### src/rtl/bram_accumulator.sv
// bram_accumulator: single-port synchronous block RAM with a host read/write
// port and a built-in burst accumulator that sums len consecutive words from
// base_addr, wrapping at the top of memory.
// Build option: define BRAM_ACC_SAT_EN to saturate the sum at 2**DATA_W-1
// and turn c_out into a sticky overflow flag.
//
// state  | meaning
// -------+---------------------------------------------------------------
// IDLE   | host port live, waiting for start
// RUN    | one burst read per cycle, accumulating the previous read
// FINISH | accumulate last word, pulse done, release the host port
module bram_accumulator #(
    parameter int DATA_W = 8,
    parameter int ADDR_W = 4
) (
    input  logic                     clk,
    input  logic                     rst_n,
    input  logic                     enable,
    input  logic                     write_en,
    input  logic [ADDR_W-1:0]        addr,
    input  logic [DATA_W-1:0]        data_in,
    output logic [DATA_W-1:0]        data_out,
    input  logic                     start,
    input  logic [ADDR_W-1:0]        base_addr,
    input  logic [ADDR_W:0]          len,
    output logic                     busy,
    output logic                     done,
    output logic [DATA_W+ADDR_W-1:0] sum,
    output logic                     c_out
);

    localparam int SUM_W = DATA_W + ADDR_W;
    localparam int DEPTH = 2 ** ADDR_W;
    localparam logic [ADDR_W:0] LEN_MAX = (ADDR_W + 1)'(DEPTH);
    localparam logic [ADDR_W:0] LEN_ONE = (ADDR_W + 1)'(1);

    typedef enum logic [1:0] {
        IDLE,
        RUN,
        FINISH
    } state_t;

    state_t            state;
    logic [DATA_W-1:0] mem [DEPTH];
    logic [DATA_W-1:0] rd_q;
    logic              rd_valid;
    logic [ADDR_W-1:0] ptr;
    logic [ADDR_W:0]   remaining;
    logic [SUM_W-1:0]  sum_add;
    logic [SUM_W-1:0]  next_sum;
    logic              next_c;
    logic              host_ok;

    // The host port is locked out for the whole burst, including FINISH.
    assign host_ok = enable && !busy;
    assign sum_add = sum + SUM_W'(rd_q);

    // Next accumulator value and carry flag for one more word.
    always_comb begin
        next_sum = sum_add;
        next_c   = |sum_add[SUM_W-1:DATA_W];
`ifdef BRAM_ACC_SAT_EN
        // sum never exceeds 2**DATA_W-1 here, so sum_add cannot wrap SUM_W.
        if (|sum_add[SUM_W-1:DATA_W]) begin
            next_sum = {{ADDR_W{1'b0}}, {DATA_W{1'b1}}};
            next_c   = 1'b1;
        end else begin
            next_c   = c_out;
        end
`endif
    end

    // RAM array: host writes and burst reads share the single port; not reset.
    always_ff @(posedge clk) begin
        if (host_ok && write_en) begin
            mem[addr] <= data_in;
        end
        if (state == RUN) begin
            rd_q <= mem[ptr];
        end
    end

    // Registered host read data, read-first, held when not reading.
    always_ff @(posedge clk or negedge rst_n) begin
        if (!rst_n) begin
            data_out <= '0;
        end else if (host_ok && !write_en) begin
            data_out <= mem[addr];
        end
    end

    // Burst sequencer with registered busy/done/sum/c_out.
    always_ff @(posedge clk or negedge rst_n) begin
        if (!rst_n) begin
            state     <= IDLE;
            busy      <= 1'b0;
            done      <= 1'b0;
            sum       <= '0;
            c_out     <= 1'b0;
            rd_valid  <= 1'b0;
            ptr       <= '0;
            remaining <= '0;
        end else begin
            done <= 1'b0;
            case (state)
                IDLE: begin
                    if (start) begin
                        ptr       <= base_addr;
                        remaining <= (len > LEN_MAX) ? LEN_MAX : len;
                        sum       <= '0;
                        c_out     <= 1'b0;
                        rd_valid  <= 1'b0;
                        busy      <= 1'b1;
                        state     <= (len == '0) ? FINISH : RUN;
                    end
                end
                RUN: begin
                    ptr      <= ptr + 1'b1;
                    rd_valid <= 1'b1;
                    if (rd_valid) begin
                        sum   <= next_sum;
                        c_out <= next_c;
                    end
                    if (remaining == LEN_ONE) begin
                        state <= FINISH;
                    end else begin
                        remaining <= remaining - 1'b1;
                    end
                end
                FINISH: begin
                    if (rd_valid) begin
                        sum   <= next_sum;
                        c_out <= next_c;
                    end
                    rd_valid <= 1'b0;
                    busy     <= 1'b0;
                    done     <= 1'b1;
                    state    <= IDLE;
                end
                default: begin
                    state <= IDLE;
                    busy  <= 1'b0;
                end
            endcase
        end
    end

endmodule
### config.mk
export PLATFORM = asap7
export DESIGN_NAME = bram_accumulator
export DESIGN_NICKNAME = d
export VERILOG_FILES = /design/src/rtl/bram_accumulator.sv
export SDC_FILE = /design/constraint.sdc
export NUM_CORES = 1
export LEC_CHECK = 0
export ABC_AREA = 1
export BUFFER_PORTS_ARGS = -buffer_cell BUFx2_ASAP7_75t_R
export CAP_MARGIN = 20
export CORE_ASPECT_RATIO = 1.25
export CORE_MARGIN = 2.5
export CORE_UTILIZATION = 56
export CORNER = BC
export DETAILED_ROUTE_END_ITERATION = 8
export GPL_TIMING_DRIVEN = 0
export PLACE_DENSITY = 0.79
export RECOVER_POWER = 50
export SYNTH_ARGS = -nofsm -noshare
export SYNTH_HDL_FRONTEND = slang
export SYNTH_SLANG_ARGS = --single-unit
### constraint.sdc
# times in ps, capacitances in fF
create_clock -name clk -period 220 [get_ports clk]
set_clock_uncertainty 10 [all_clocks]
set_input_delay 22 -clock clk [delete_from_list [all_inputs] [get_ports clk]]
set_output_delay 22 -clock clk [all_outputs]
set_load 5 [all_outputs]
---- After elaboration in Yosys (flattened, before gate mapping) ----
Memories as Yosys holds them, arrays and structs flattened. A register that Yosys moved wholly into a read port is not among the register bits.
Cells that the tools add are included.
storage, ports and cells
  bits in registers ....................... 27
  logic and storage cells ................. 62
  input port bits ......................... 26
  output and inout port bits .............. 23
  RAM bits ................................ 128
  memories kept ........................... 1
memories
  memory  depth  bits a word  rd ports  clocked after Yosys merged registers in  write ports  line  RTL
  mem     16     8            2         2                                        1            44    logic [DATA_W-1:0] mem [DEPTH];
cells by class
  mux-type cells .......................... 22
  bitwise operators ....................... 1
  order comparisons ....................... 1
  eq/ne operators ......................... 7
  reduce and logical (&&, ||, !) cells .... 19
  $add $sub $neg .......................... 3
operators with widths
  operator                                               number
  2-to-1 mux 12 bit                                      2
  case mux 12 bit (2 select lines)                       1
  2-to-1 mux 5 bit                                       3
  adder 12 x 8 -> 12 bit                                 1
  case mux 5 bit (2 select lines)                        1
  case mux 4 bit (2 select lines)                        1
  AND reduction 2 bit                                    4
  2-to-1 mux 1 bit                                       6
  2-to-1 mux 2 bit                                       3
  AND reduction 3 bit                                    2
  equality test 5 x 1 -> 1 bit, second input constant    1
  greater-than comparator 5 bit, second input constant   1
  logical NOT 5 bit                                      1
  subtractor 5 x 1 -> 5 bit, second input constant       1
  adder 4 x 1 -> 4 bit, second input constant            1
  2-to-1 mux 4 bit                                       1
  inequality test 2 x 1 -> 1 bit, second input constant  2
  inequality test 2 bit, second input constant           2
  case mux 1 bit (2 select lines)                        2
  case mux 2 bit (2 select lines)                        1
  nonzero test 2 bit                                     2
  OR reduction 4 bit                                     1
  logical AND 1 bit                                      3
  logical NOT 1 bit                                      3
  7 further kinds                                        7

---- Logic depth before layout (Yosys ltp) ----
Gate-level depths: netlist of the first run.
  word-level depth ........................ 5
  mapped depth ............................ 11
  mapped depth without buffers ............ 11

---- Least setup slack after synthesis of the first run ----
Ideal clock, no wire load.
  path kind ............................... register to register
  from .................................... reg sum[1]
  to ...................................... reg c_out
  setup time .............................. 14.9 ps
  data arrival time ....................... 222.1 ps
  path buffers ............................ 0
  cell stages (with the launch flop) ...... 12
  slack ................................... -27.1 ps
  clock period less this slack ............ 247.1 ps
  cells stage by stage .................... DFFASRHQNx1 > INVx1 > FAx1 > INVx1 > NAND2x1 > AOI21x1 > AOI21x1 > NOR2x2 > NOR2x2 > OAI21x1 > NOR2x1 > NAND2x2
between the ends
  cells in the longest elaborated chain, start to end .. 4
ends and longest elaborated chain
  item                             line      RTL
  from (decl)                      28        output logic [DATA_W+ADDR_W-1:0] sum,
  from (signal assigned)           121       sum <= next_sum;
  from (signal assigned)           132       sum <= next_sum;
  adder 12 x 8 -> 12 bit           56        assign sum_add = sum + SUM_W'(rd_q);
  OR reduction 4 bit               61        next_c = |sum_add[SUM_W-1:DATA_W];
  2-to-1 mux 1 bit                 120, 131
  case mux 1 bit (2 select lines)  105       case (state)
  to (signal assigned)             122       c_out <= next_c;
  to (signal assigned)             133       c_out <= next_c;
  to (decl)                        29        output logic c_out
No other way between the ends. The select of a mux whose other input is x is not followed.
A chain may end at the register's enable or synchronous reset.

---- Worst setup path after layout of the first run ----
  from .................................... reg rd_q[0] (read register of mem)
  to ...................................... reg c_out
between the ends
  cells in the longest elaborated chain, start to end .. 4
ends and longest elaborated chain
  item                             line      RTL
  from (decl)                      45        logic [DATA_W-1:0] rd_q;
  adder 12 x 8 -> 12 bit           56
  OR reduction 4 bit               61
  2-to-1 mux 1 bit                 120, 131
  case mux 1 bit (2 select lines)  105
No other way between the ends. The select of a mux whose other input is x is not followed.

==> summary.md, run 1 <==
| Metric | Value |
|---|---|
| Status | finished with violations |
| Violated checks | setup timing |
| Worst path slowest cell | DFFHQNx1 |
| Hold/Removal Path Class | input pin to flop |
| Final std cell area, no fill | 163 um^2 |
| RSZ-0062 raised after global routing | yes |
| Overall Global Routing Usage | 9.69% |
| PwrDens | 40200 nW/um^2 |
| Synth Register Bits | 171 |
| Max clock buf depth | 2 |
| WL per Instance | 2.45 um |
| First-pass GRT wire length | 5.38 mm |
| DR DRC count | 0 |
| Clock latency on the worst-skew pair | 66 ps |
| GR Overflow Total | 0 |
| DRT iter0 DRCs | 295 |
| Core Rows | 65 |
| Post-synthesis sequential area ratio | 37.1% |
| Least-Margin Pin Slew | 133 ps |
| Worst hold start | addr[3] |
| # IOs | 49 |
| Cell mode on critical path | AOI21x1 |
| Via count | 10.9k |
| Total clock sinks | 171 |
| Crit-path max FO | 5 |
| Setup violators final | 8 |
| Final total power | 6.54 mW |
| Vias in the first global route | 9685 |
| Distinct cells, synth | 42 |
| R2r endpoint | c_out$_DFFE_PN0P_ |
| CP Cell Sequence | NOR2x1 -> FAx1 -> INVx1 -> NAND2x1 -> AOI21x1 -> AOI21x1 -> OAI21x1 -> AOI21x1 -> AOI21x1 -> NAND2x2 |
| MaxCap Viol Count | 0 |
| Synthesized area | 143 um^2 |
| Synth top area share | 27.8% |
| Synth area leaders | DFFHQNx1, AO21x1, NOR2x1, DFFASRHQNx1, INVx1 |
| GPL Wtd Cong | 0.649 |
| Final Cycle Share | 104% |
| Setup WS post-layout | -8.66 ps |
| Die area | 440 um^2 |
| Final wirelength | 3.57 mm |
| Clock slew at reported path FFs | 14 ps |
| Worst slew margin | 58.6% |
| Cells after Synth | 1156 |
| Syn_area_per_cell | 0.123 um^2 |
| Post-synth top flop | DFFHQNx1 |
| WS Path Type | flop to flop |
| Synth async-reset ratio | 20.5% |
| Fmax | 4370 MHz |
| Post-detail-place hpwl | 2.70 mm |
| Final Max Tran Viols | 0 |
| Pleak | 92.1 nW |
| Post-synth top cells | AO21x1, INVx1, NOR2x1, DFFHQNx1, AO22x1 |
| Crit start category | flop |
| Worst Path Arrival | 268 ps |
| Hold endpoint | mem[7][5]$_DFFE_PP_ |
| Reg2reg path depth | 10 |
| Area of placed instances | 151 um^2 |
| IO Port Bufs | 48 |
| Post-route ant nets | 0 |
| Largest stage delay on the critical path | 47 ps |
| Die height | 22.8 um |
| Most common cell in the netlist | AO21x1 |
| Synthesis-to-finish area growth | 14.1% |
| Clock root buffer | BUFx4 |
| Required @ worst endpoint | 259 ps |
| Largest net degree at the start of global routing | 36 |
| CP Capture Type | flop |
| Initial Util | 57.2% |
| YS warnings | 1 |
| Chip width | 19.3 um |
| Leading area contributor after synthesis | DFFHQNx1 |
| Endpoints failing hold | 0 |
| Internal reg-to-reg setup slack | -9 ps |
| Vias/cell | 7.49 |
| Antenna fix cells | 0 |
| Layout fillers | 1307 |
| CTS tree | built |
| Core Footprint | 249 um^2 |
| Hold depth | 5 |
| Nets | 1340 |
| Final min period | 229 ps |
| Pre-antenna DRT Iters | 4 |
| Reg2Reg Launch Point | rd_q[0]$_DFFE_PP_ |
| Sum of negative setup slack | -22.6 ps |
| Clock buffer count from CTS | 17 |
| Number of H-tree levels | 4 |
| Share of cells above drive strength 1 | 23.0% |
| Worst-case vdd ir drop | 12.8 mV |
| Utilization after layout | 65.3% |
-- critical path: cells and delay by family, from the launching register on --
family / cells / cell delay, ps
simple gates: 3 / 46
compound gates: 5 / 75
fa+ha+maj: 1 / 20
flops: 1 / 47
buf+inv: 1 / 13
-- per-stage QoR --
| stage | worst slack, ps | hold slack, ps | std cells |
|---|---|---|---|
| after global routing | -12.8 | 1.89 | 1454 |
| after global placement | -21.8 | 30.2 | 1368 |
| after CTS | -4.71 | 1.08 | 1448 |
| after floorplan | -13.4 | -4.90 | 1190 |
| after detailed placement | -23.0 | 30.5 | 1368 |
| final | -8.66 | 2.60 | 1454 |
-- layout make-up --
cell class | count | area [um^2] | area share, %
repair buffers | 104 | 7.81 | 4.80
flip-flops and latches | 171 | 52.9 | 32.5
well taps | 130 | 3.79 | 2.33
plain buffers | 66 | 5.19 | 3.19
inverters | 205 | 9.42 | 5.79
multi-input cells | 713 | 75.1 | 46.1
clock buffers | 26 | 6.66 | 4.10
tie cells | 35 | 1.53 | 0.941
clock inverters | 4 | 0.277 | 0.170
-- repair_timing --
item                                   in CTS  in global routing
gates cloned                                0                  0
pin swaps                                   5                 12
setup buffers                              11                  5
setup endpoints to repair                  11                 19
hold buffers                               39                  1
endpoints found under the hold margin     103                  2
resized for setup                           1                 10
-- power by group --
part / switching [mW] / leakage, nW / total [mW] / internal, mW
combinational: 1.84 / 59.4 / 3.17 / 1.33
sequential: 0.221 / 26.0 / 2.02 / 1.80
clock: 0.465 / 6.76 / 1.35 / 0.882
total: 2.53 / 92.1 / 6.54 / 4.01
-- routing by layer --
metal / track usage (%) / vias up / wire [um]
M7: 0 / - / 0
M6: 0 / 0 / 0
M5: 1.69 / 2 / 65
M4: 2.57 / 78 / 428
M3: 21.6 / 781 / 1910
M2: 20.6 / 5912 / 1170
M1: - / 4117 / -
-- kinds of logic after synthesis --
group                      count (synthesis)  share of synthesized area (%)
AOI/OAI and AO/OA                        432                           33.2
xor gates and xnor gates                  11                           1.27
adders and majority gates                  1                          0.143
buffers and inverters                    271                           10.2
DFF                                      171                           37.1
other                                      1                         0.0307
and+or+nand+nor                          269                           18.0
-- sequential cells by signal, indices dropped and copies added (netlist names) --
signal	count
ptr	4
done	1
c_out	1
busy	1
rd_valid	1
remaining	5
state	2
mem	128
rd_q	8
sum	12
data_out	8
-- cell usage in the layout, fill, tap and decap left out, drive strengths merged, types with 34 or more instances in the layout --
master	n
NOR2	180
BUF	196
AO221	34
OAI21	37
DFFASRHQN	35
AO21	197
TIEHI	35
NAND2	41
INV	209
AO22	60
DFFHQN	136
AOI21	41
-- how the worst max path moves through the flow --
stage	startpoint	end	slack, ps
2_1_floorplan	sum[1]$_DFFE_PN0P_	c_out$_DFFE_PN0P_	-13
3_3_place_gp	sum[0]$_DFFE_PN0P_	c_out$_DFFE_PN0P_	-22
3_5_place_dp	sum[0]$_DFFE_PN0P_	c_out$_DFFE_PN0P_	-23
4_1_cts	sum[0]$_DFFE_PN0P_	c_out$_DFFE_PN0P_	-5
5_1_grt	rd_q[0]$_DFFE_PP_	c_out$_DFFE_PN0P_	-13
6_report	rd_q[0]$_DFFE_PP_	c_out$_DFFE_PN0P_	-9
(Power assumes the default switching activity.)
==> run 2, diff against run 1 <==
--- a/config.mk
+++ b/config.mk
@@ -10,12 +10,12 @@
 export CAP_MARGIN = 20
 export CORE_ASPECT_RATIO = 1.25
 export CORE_MARGIN = 2.5
-export CORE_UTILIZATION = 56
+export CORE_UTILIZATION = 32
 export CORNER = BC
 export DETAILED_ROUTE_END_ITERATION = 8
 export GPL_TIMING_DRIVEN = 0
-export PLACE_DENSITY = 0.79
 export RECOVER_POWER = 50
+export SKIP_LAST_GASP = 1
 export SYNTH_ARGS = -nofsm -noshare
 export SYNTH_HDL_FRONTEND = slang
 export SYNTH_SLANG_ARGS = --single-unit
==> summary.md, run 2 (synthesized netlist as in run 1, its figures left out) <==
| Metric | Value |
|---|---|
| Core Footprint | 436 um^2 (was 249 um^2) |
| Post-detail-place hpwl | 3.01 mm (was 2.70 mm) |
| Nets | 1335 (was 1340) |
| Setup WS post-layout | -5.12 ps (was -8.66 ps) |
| Crit-path max FO | 10 (was 5) |
| Busiest grt layer | M2 (was M3) |
| Reg2reg path depth | 6 (was 10) |
| Initial Util | 32.7% (was 57.2%) |
| Final Cycle Share | 102% (was 104%) |
| Number of H-tree levels | 4 (unchanged) |
| Violated checks | setup timing (unchanged) |
| CP Capture Type | flop (unchanged) |
| M3 Routed Length | 2.00 mm (was 1.91 mm) |
| Share of cells above drive strength 1 | 22.1% (was 23.0%) |
| Least-Margin Pin Slew | 125 ps (was 133 ps) |
| Die area | 683 um^2 (was 440 um^2) |
| DR DRC count | 0 (unchanged) |
| Via count | 10.8k (was 10.9k) |
| IO Port Bufs | 48 (unchanged) |
| WHS | 1.28 ps (was 2.60 ps) |
| Setup violators final | 10 (was 8) |
| First-pass GRT wire length | 5.67 mm (was 5.38 mm) |
| MaxCap Viol Count | 0 (unchanged) |
| Post-route ant nets | 0 (unchanged) |
| Core Rows | 86 (was 65) |
| Fmax | 4440 MHz (was 4370 MHz) |
| Final wirelength | 3.91 mm (was 3.57 mm) |
| GR Overflow Total | 0 (unchanged) |
| GPL Wtd Cong | 0.605 (was 0.649) |
| Clock buffer count from CTS | 17 (unchanged) |
| Status | finished with violations (unchanged) |
| Total clock sinks | 171 (unchanged) |
| Die height | 28.6 um (was 22.8 um) |
| Clock latency on the worst-skew pair | 63 ps (was 66 ps) |
| Pleak | 93.4 nW (was 92.1 nW) |
| Top Registers | mem: 128 flops, sum: 12 flops (unchanged) |
| Worst-case vdd ir drop | 10.2 mV (was 12.8 mV) |
| GR Util M4 | 1.92% (was 2.57%) |
| # IOs | 49 (unchanged) |
| Overall Global Routing Usage | 6.79% (was 9.69%) |
| Clock root buffer | BUFx8 (was BUFx4) |
| Commonest non-fill, non-tap cell in the layout | AO21x1 (unchanged) |
| PwrDens | 41700 nW/um^2 (was 40200 nW/um^2) |
| WS Path Type | flop to flop (unchanged) |
| Largest register FFs | 128 (unchanged) |
| Pre-antenna DRT Iters | 6 (was 4) |
| Post-Place Cells | 1410 (was 1368) |
| Synthesis-to-finish area growth | 15.9% (was 14.1%) |
| Hold depth | 4 (was 5) |
| Post-route insts no fill | 1492 (was 1454) |
| Antenna fix cells | 0 (unchanged) |
| Worst slew margin | 61.0% (was 58.6%) |
| RSZ-0062 raised after global routing | yes (unchanged) |
| Max clock buf depth | 2 (unchanged) |
| Clock slew at reported path FFs | 12 ps (was 14 ps) |
| M4 wire len | 382 um (was 428 um) |
| GR Layer Usage M2 | 14.9% (was 20.6%) |
| Vias/cell | 7.26 (was 7.49) |
| Hold/Removal Path Class | input pin to flop (unchanged) |
| DRT iter0 DRCs | 292 (was 295) |
| Worst Path Arrival | 271 ps (was 268 ps) |
| CTS tree | built (unchanged) |
| Vias in the first global route | 9469 (was 9685) |
| Largest net degree at the start of global routing | 36 (unchanged) |
| M2 wire length | 1.45 mm (was 1.17 mm) |
| Final total power | 6.88 mW (was 6.54 mW) |
| Final min period | 225 ps (was 229 ps) |
| Crit start category | flop (unchanged) |
| WL per Instance | 2.62 um (was 2.45 um) |
| Chip width | 23.9 um (was 19.3 um) |
| M3 Use GR | 14.4% (was 21.6%) |
| Endpoints failing hold | 0 (unchanged) |
| Reg with most FFs | mem (unchanged) |
| Final Max Tran Viols | 0 (unchanged) |
| Required @ worst endpoint | 266 ps (was 259 ps) |
| Commonest cells after routing, fill and taps aside | AO21x1, INVx1, NOR2x1 (unchanged) |
-- run 2: cell count changes in the layout (fill, tap and decap cells not counted), moves of 2 or more --
cell     before  now
BUFx3        29   26
INVx1       189  191
NAND2x1      26   31
BUFx16f       0   16
BUFx10       16    0
INVx3         4    1
BUFx12        0    2
INVx2        10    7
NAND2x2      15   10
-- run 2: path summary, 6_finish.rpt --
path	start	to	slack (ps)
min reg2reg	remaining[4]$_DFFE_PN0P_	remaining[4]$_DFFE_PN0P_	34
max	busy$_DFFE_PN0P_	mem[4][6]$_DFFE_PP_	-5
min in group asynchronous	rst_n	remaining[0]$_DFFE_PN0P_	4
max in group asynchronous	rst_n	sum[5]$_DFFE_PN0P_	162
max reg2reg	busy$_DFFE_PN0P_	mem[4][6]$_DFFE_PP_	-5
min	data_in[1]	mem[7][1]$_DFFE_PP_	1
-- run 2: metrics by stage --
stage / util [%] / setup TNS [ps] / cell area [um^2] / setup WS [ps]
2_1_floorplan: - / -17.1 / 144 / -13.4
3_3_place_gp: 35.0 / -67.0 / 153 / -22.8
3_5_place_dp: 35.0 / -74.6 / 153 / -23.0
4_1_cts: 37.9 / -5.21 / 165 / -5.21
5_1_grt: 37.8 / -72.1 / 165 / -8.47
6_report: 37.8 / -33.8 / 165 / -5.12
-- run 2: power by group --
group	switching, mW	total [mW]	internal [mW]
sequential	0.215	2.02	1.81
clock	0.524	1.69	1.16
combinational	1.86	3.17	1.31
total	2.60	6.88	4.28
-- run 2: routing by layer --
metal,share of wire (%),vias up
M7,0,-
M2,37,6016
M4,9.8,60
M5,2.1,0
M6,0,0
M3,51,642
M1,-,4108
-- run 2: layout make-up --
type / count / area [um^2]
buffer: 66 / 5.13
clock buffer: 29 / 8.81
clock inverter: 2 / 0.204
fill: 2176 / 271
inverter: 205 / 9.39
multi-input combinational: 713 / 74.8
sequential: 171 / 52.9
tap: 172 / 5.02
tie: 35 / 1.53
timing repair buffer: 99 / 7.36
-- run 2: critical path, stage by stage, from the launching register on --
cell and delay (ps):
DFFASRHQNx1 51, AND2x2 27, AND3x1 28, NAND2x1 38, BUFx2 34, NOR2x1 10
AO21x1 18
-- run 2: timing repair --
item | CTS | global route
setup buffers | 12 | 2
pin swaps | 9 | 6
hold buffers | 37 | 0
setup endpoints to repair | 18 | 9
endpoints found under the hold margin | 87 | 0
gates resized for setup | 4 | 5
==> run 3, diff against run 2 <==
--- a/config.mk
+++ b/config.mk
@@ -14,6 +14,7 @@
 export CORNER = BC
 export DETAILED_ROUTE_END_ITERATION = 8
 export GPL_TIMING_DRIVEN = 0
+export PLACE_DENSITY_LB_ADDON = 0.15
 export RECOVER_POWER = 50
 export SKIP_LAST_GASP = 1
 export SYNTH_ARGS = -nofsm -noshare
==> summary.md, run 3 (synthesized netlist as in run 1, its figures left out) <==
| Metric | Value |
|---|---|
| Largest register FFs | 128 (unchanged) |
| Worst-case vdd ir drop | 11.4 mV (was 10.2 mV) |
| GR Overflow Total | 0 (unchanged) |
| Required @ worst endpoint | 254 ps (was 266 ps) |
| CP Buf/Inv Count | 1 (unchanged) |
| Synthesis-to-finish area growth | 16.5% (was 15.9%) |
| CTS tree | built (unchanged) |
| Fmax | 4330 MHz (was 4440 MHz) |
| Total clock sinks | 171 (unchanged) |
| WL per Instance | 2.86 um (was 2.62 um) |
| Final std cell area, no fill | 166 um^2 (was 165 um^2) |
| Sum of negative setup slack | -24.4 ps (was -33.8 ps) |
| Max clock buf depth | 2 (unchanged) |
| CP Cell Sequence | NOR2x1 -> FAx1 -> INVx1 -> NAND2x1 -> AOI21x1 -> AOI21x1 -> OAI21x1 -> OAI21x1 -> NOR2x1 -> NAND2x2 (was AND2x2 -> AND3x1 -> NAND2x1 -> BUFx2 -> NOR2x1 -> AO21x1) |
| Status | finished with violations (unchanged) |
| Die area | 683 um^2 (unchanged) |
| Worst path slowest cell | DFFASRHQNx1 (unchanged) |
| # IOs | 49 (unchanged) |
| First-pass GRT wire length | 6.08 mm (was 5.67 mm) |
| Pre-CTS WS | -25.2 ps (was -23.0 ps) |
| Clock slew at reported path FFs | 12 ps (about the same) |
| Final total power | 6.70 mW (was 6.88 mW) |
| Share of cells above drive strength 1 | 23.4% (was 22.1%) |
| Least-Margin Pin Slew | 124 ps (was 125 ps) |
| Clock latency on the worst-skew pair | 63 ps (about the same) |
| Commonest cells after routing, fill and taps aside | AO21x1, INVx1, NOR2x1 (unchanged) |
| MaxCap Viol Count | 0 (unchanged) |
| RSZ-0062 raised after global routing | yes (unchanged) |
| Largest stage delay on the critical path | 45 ps (was 51 ps) |
| Final min period | 231 ps (was 225 ps) |
| Largest net degree at the start of global routing | 36 (unchanged) |
| PwrDens | 40400 nW/um^2 (was 41700 nW/um^2) |
| Clock root buffer | BUFx8 (unchanged) |
| Endpoints failing hold | 0 (unchanged) |
| Area of the multi-input gates | 75.7 um^2 (was 74.8 um^2) |
| Largest delay share family, worst path | compound AO/OA/AOI/OAI gates (was simple AND/OR/NAND/NOR gates) |
| Die height | 28.6 um (unchanged) |
| WS Path Type | flop to flop (unchanged) |
| DR DRC count | 0 (unchanged) |
| Overall Global Routing Usage | 7.50% (was 6.79%) |
| Pre-antenna DRT Iters | 4 (was 6) |
| DRT iter0 DRCs | 229 (was 292) |
| Violated checks | setup timing (unchanged) |
| Post-route ant nets | 0 (unchanged) |
| Top Registers | mem: 128 flops, sum: 12 flops (unchanged) |
| Commonest non-fill, non-tap cell in the layout | AO21x1 (unchanged) |
| Area of placed instances | 153 um^2 (unchanged) |
| Worst Path Arrival | 264 ps (was 271 ps) |
| Antenna fix cells | 0 (unchanged) |
| Setup WS post-layout | -10.8 ps (was -5.12 ps) |
| Initial Util | 32.7% (unchanged) |
| IO Port Bufs | 48 (unchanged) |
| Nets | 1336 (was 1335) |
| CP Capture Type | flop (unchanged) |
| GPL Wtd Cong | 0.614 (was 0.605) |
| Core Footprint | 436 um^2 (unchanged) |
| Chip width | 23.9 um (unchanged) |
| Final Max Tran Viols | 0 (unchanged) |
| Core Rows | 86 (unchanged) |
| Post-detail-place hpwl | 3.23 mm (was 3.01 mm) |
| Number of H-tree levels | 4 (unchanged) |
| Pleak | 93.0 nW (was 93.4 nW) |
| Crit-path max FO | 5 (was 10) |
| Final Cycle Share | 105% (was 102%) |
| Final wirelength | 4.27 mm (was 3.91 mm) |
| Hold/Removal Path Class | input pin to asynchronous set/reset pin (was input pin to flop) |
| Vias in the first global route | 9314 (was 9469) |
| Setup violators final | 5 (was 10) |
| Internal reg-to-reg setup slack | -11 ps (was -5 ps) |
| Reg with most FFs | mem (unchanged) |
| Vias/cell | 7.16 (was 7.26) |
| Via count | 10.7k (was 10.8k) |
| Layout fillers | 2247 (was 2176) |
| Utilization after layout | 38.1% (was 37.8%) |
| Crit start category | flop (unchanged) |
| Clock buffer count from CTS | 17 (unchanged) |
| Register area | 52.9 um^2 (unchanged) |
| Worst slew margin | 61.3% (was 61.0%) |
## run 3: changes by cell type in the layout (fill, tap and decap cells not counted), sizes merged
| cell | delta |
|---|---|
| CKINVDC | +6 |
| BUF | -8 |
| INV | +4 |
## run 3: what timing repair did
item | CTS | global route
hold buffers | 40 | 0
pin swaps | 2 | 13
setup buffers | 9 | 4
endpoints found under the hold margin | 100 | 0
setup endpoints to repair | 31 | 52
resized for setup | 11 | 14
## run 3: worst paths after layout
kind / cells past startpoint / from / endpoint
worst min register to register: 1 / remaining[4]$_DFFE_PN0P_ / remaining[4]$_DFFE_PN0P_
min in group clk: 5 / base_addr[2] / ptr[2]$_DFFE_PN0P_
max in group asynchronous: 4 / rst_n / c_out$_DFFE_PN0P_
worst min-delay path: 4 / rst_n / remaining[0]$_DFFE_PN0P_
worst max-delay path: 10 / sum[0]$_DFFE_PN0P_ / c_out$_DFFE_PN0P_
worst max register to register: 10 / sum[0]$_DFFE_PN0P_ / c_out$_DFFE_PN0P_
## run 3: worst min-delay path, cell delays in order
cell and delay [ps]:
BUFx2 10, BUFx2 11, BUFx2 11, BUFx2 46
## run 3: cell type report
| cell class | count | share of cell area [%] |
|---|---|---|
| Buffer | 65 | 3.10 |
| Clock buffer | 20 | 3.74 |
| Clock inverter | 12 | 1.58 |
| Inverter | 205 | 5.64 |
| Multi-Input combinational cell | 713 | 45.6 |
| Sequential cell | 171 | 31.9 |
| Tap cell | 172 | 3.02 |
| Tie cell | 35 | 0.922 |
| Timing Repair Buffer | 101 | 4.52 |
## run 3: per-stage QoR
| step | hold slack, ps | instances |
|---|---|---|
| after detailed placement | 30.4 | 1410 |
| after CTS | 0.846 | 1491 |
| after floorplan | -4.90 | 1190 |
| after global placement | 30.3 | 1410 |
| final | 1.96 | 1494 |
| after global routing | 2.48 | 1494 |
## run 3: per-layer routing
layer | wire, um | GRT usage (%) | vias to the layer above
M1 | - | - | 4112
M2 | 1700 | 16.4 | 6078
M3 | 2200 | 16.0 | 457
M4 | 278 | 1.98 | 52
M5 | 91 | 1.71 | 2
M6 | 0 | 0 | 2
M7 | 3 | 0 | -
## run 3: power breakdown
| part | internal [mW] | total (mW) | switching [mW] | leakage (nW) |
|---|---|---|---|---|
| combinational | 1.32 | 3.21 | 1.89 | 59.5 |
| clock | 0.866 | 1.47 | 0.601 | 7.46 |
| sequential | 1.80 | 2.03 | 0.223 | 26.0 |
| total | 3.99 | 6.70 | 2.72 | 93.0 |
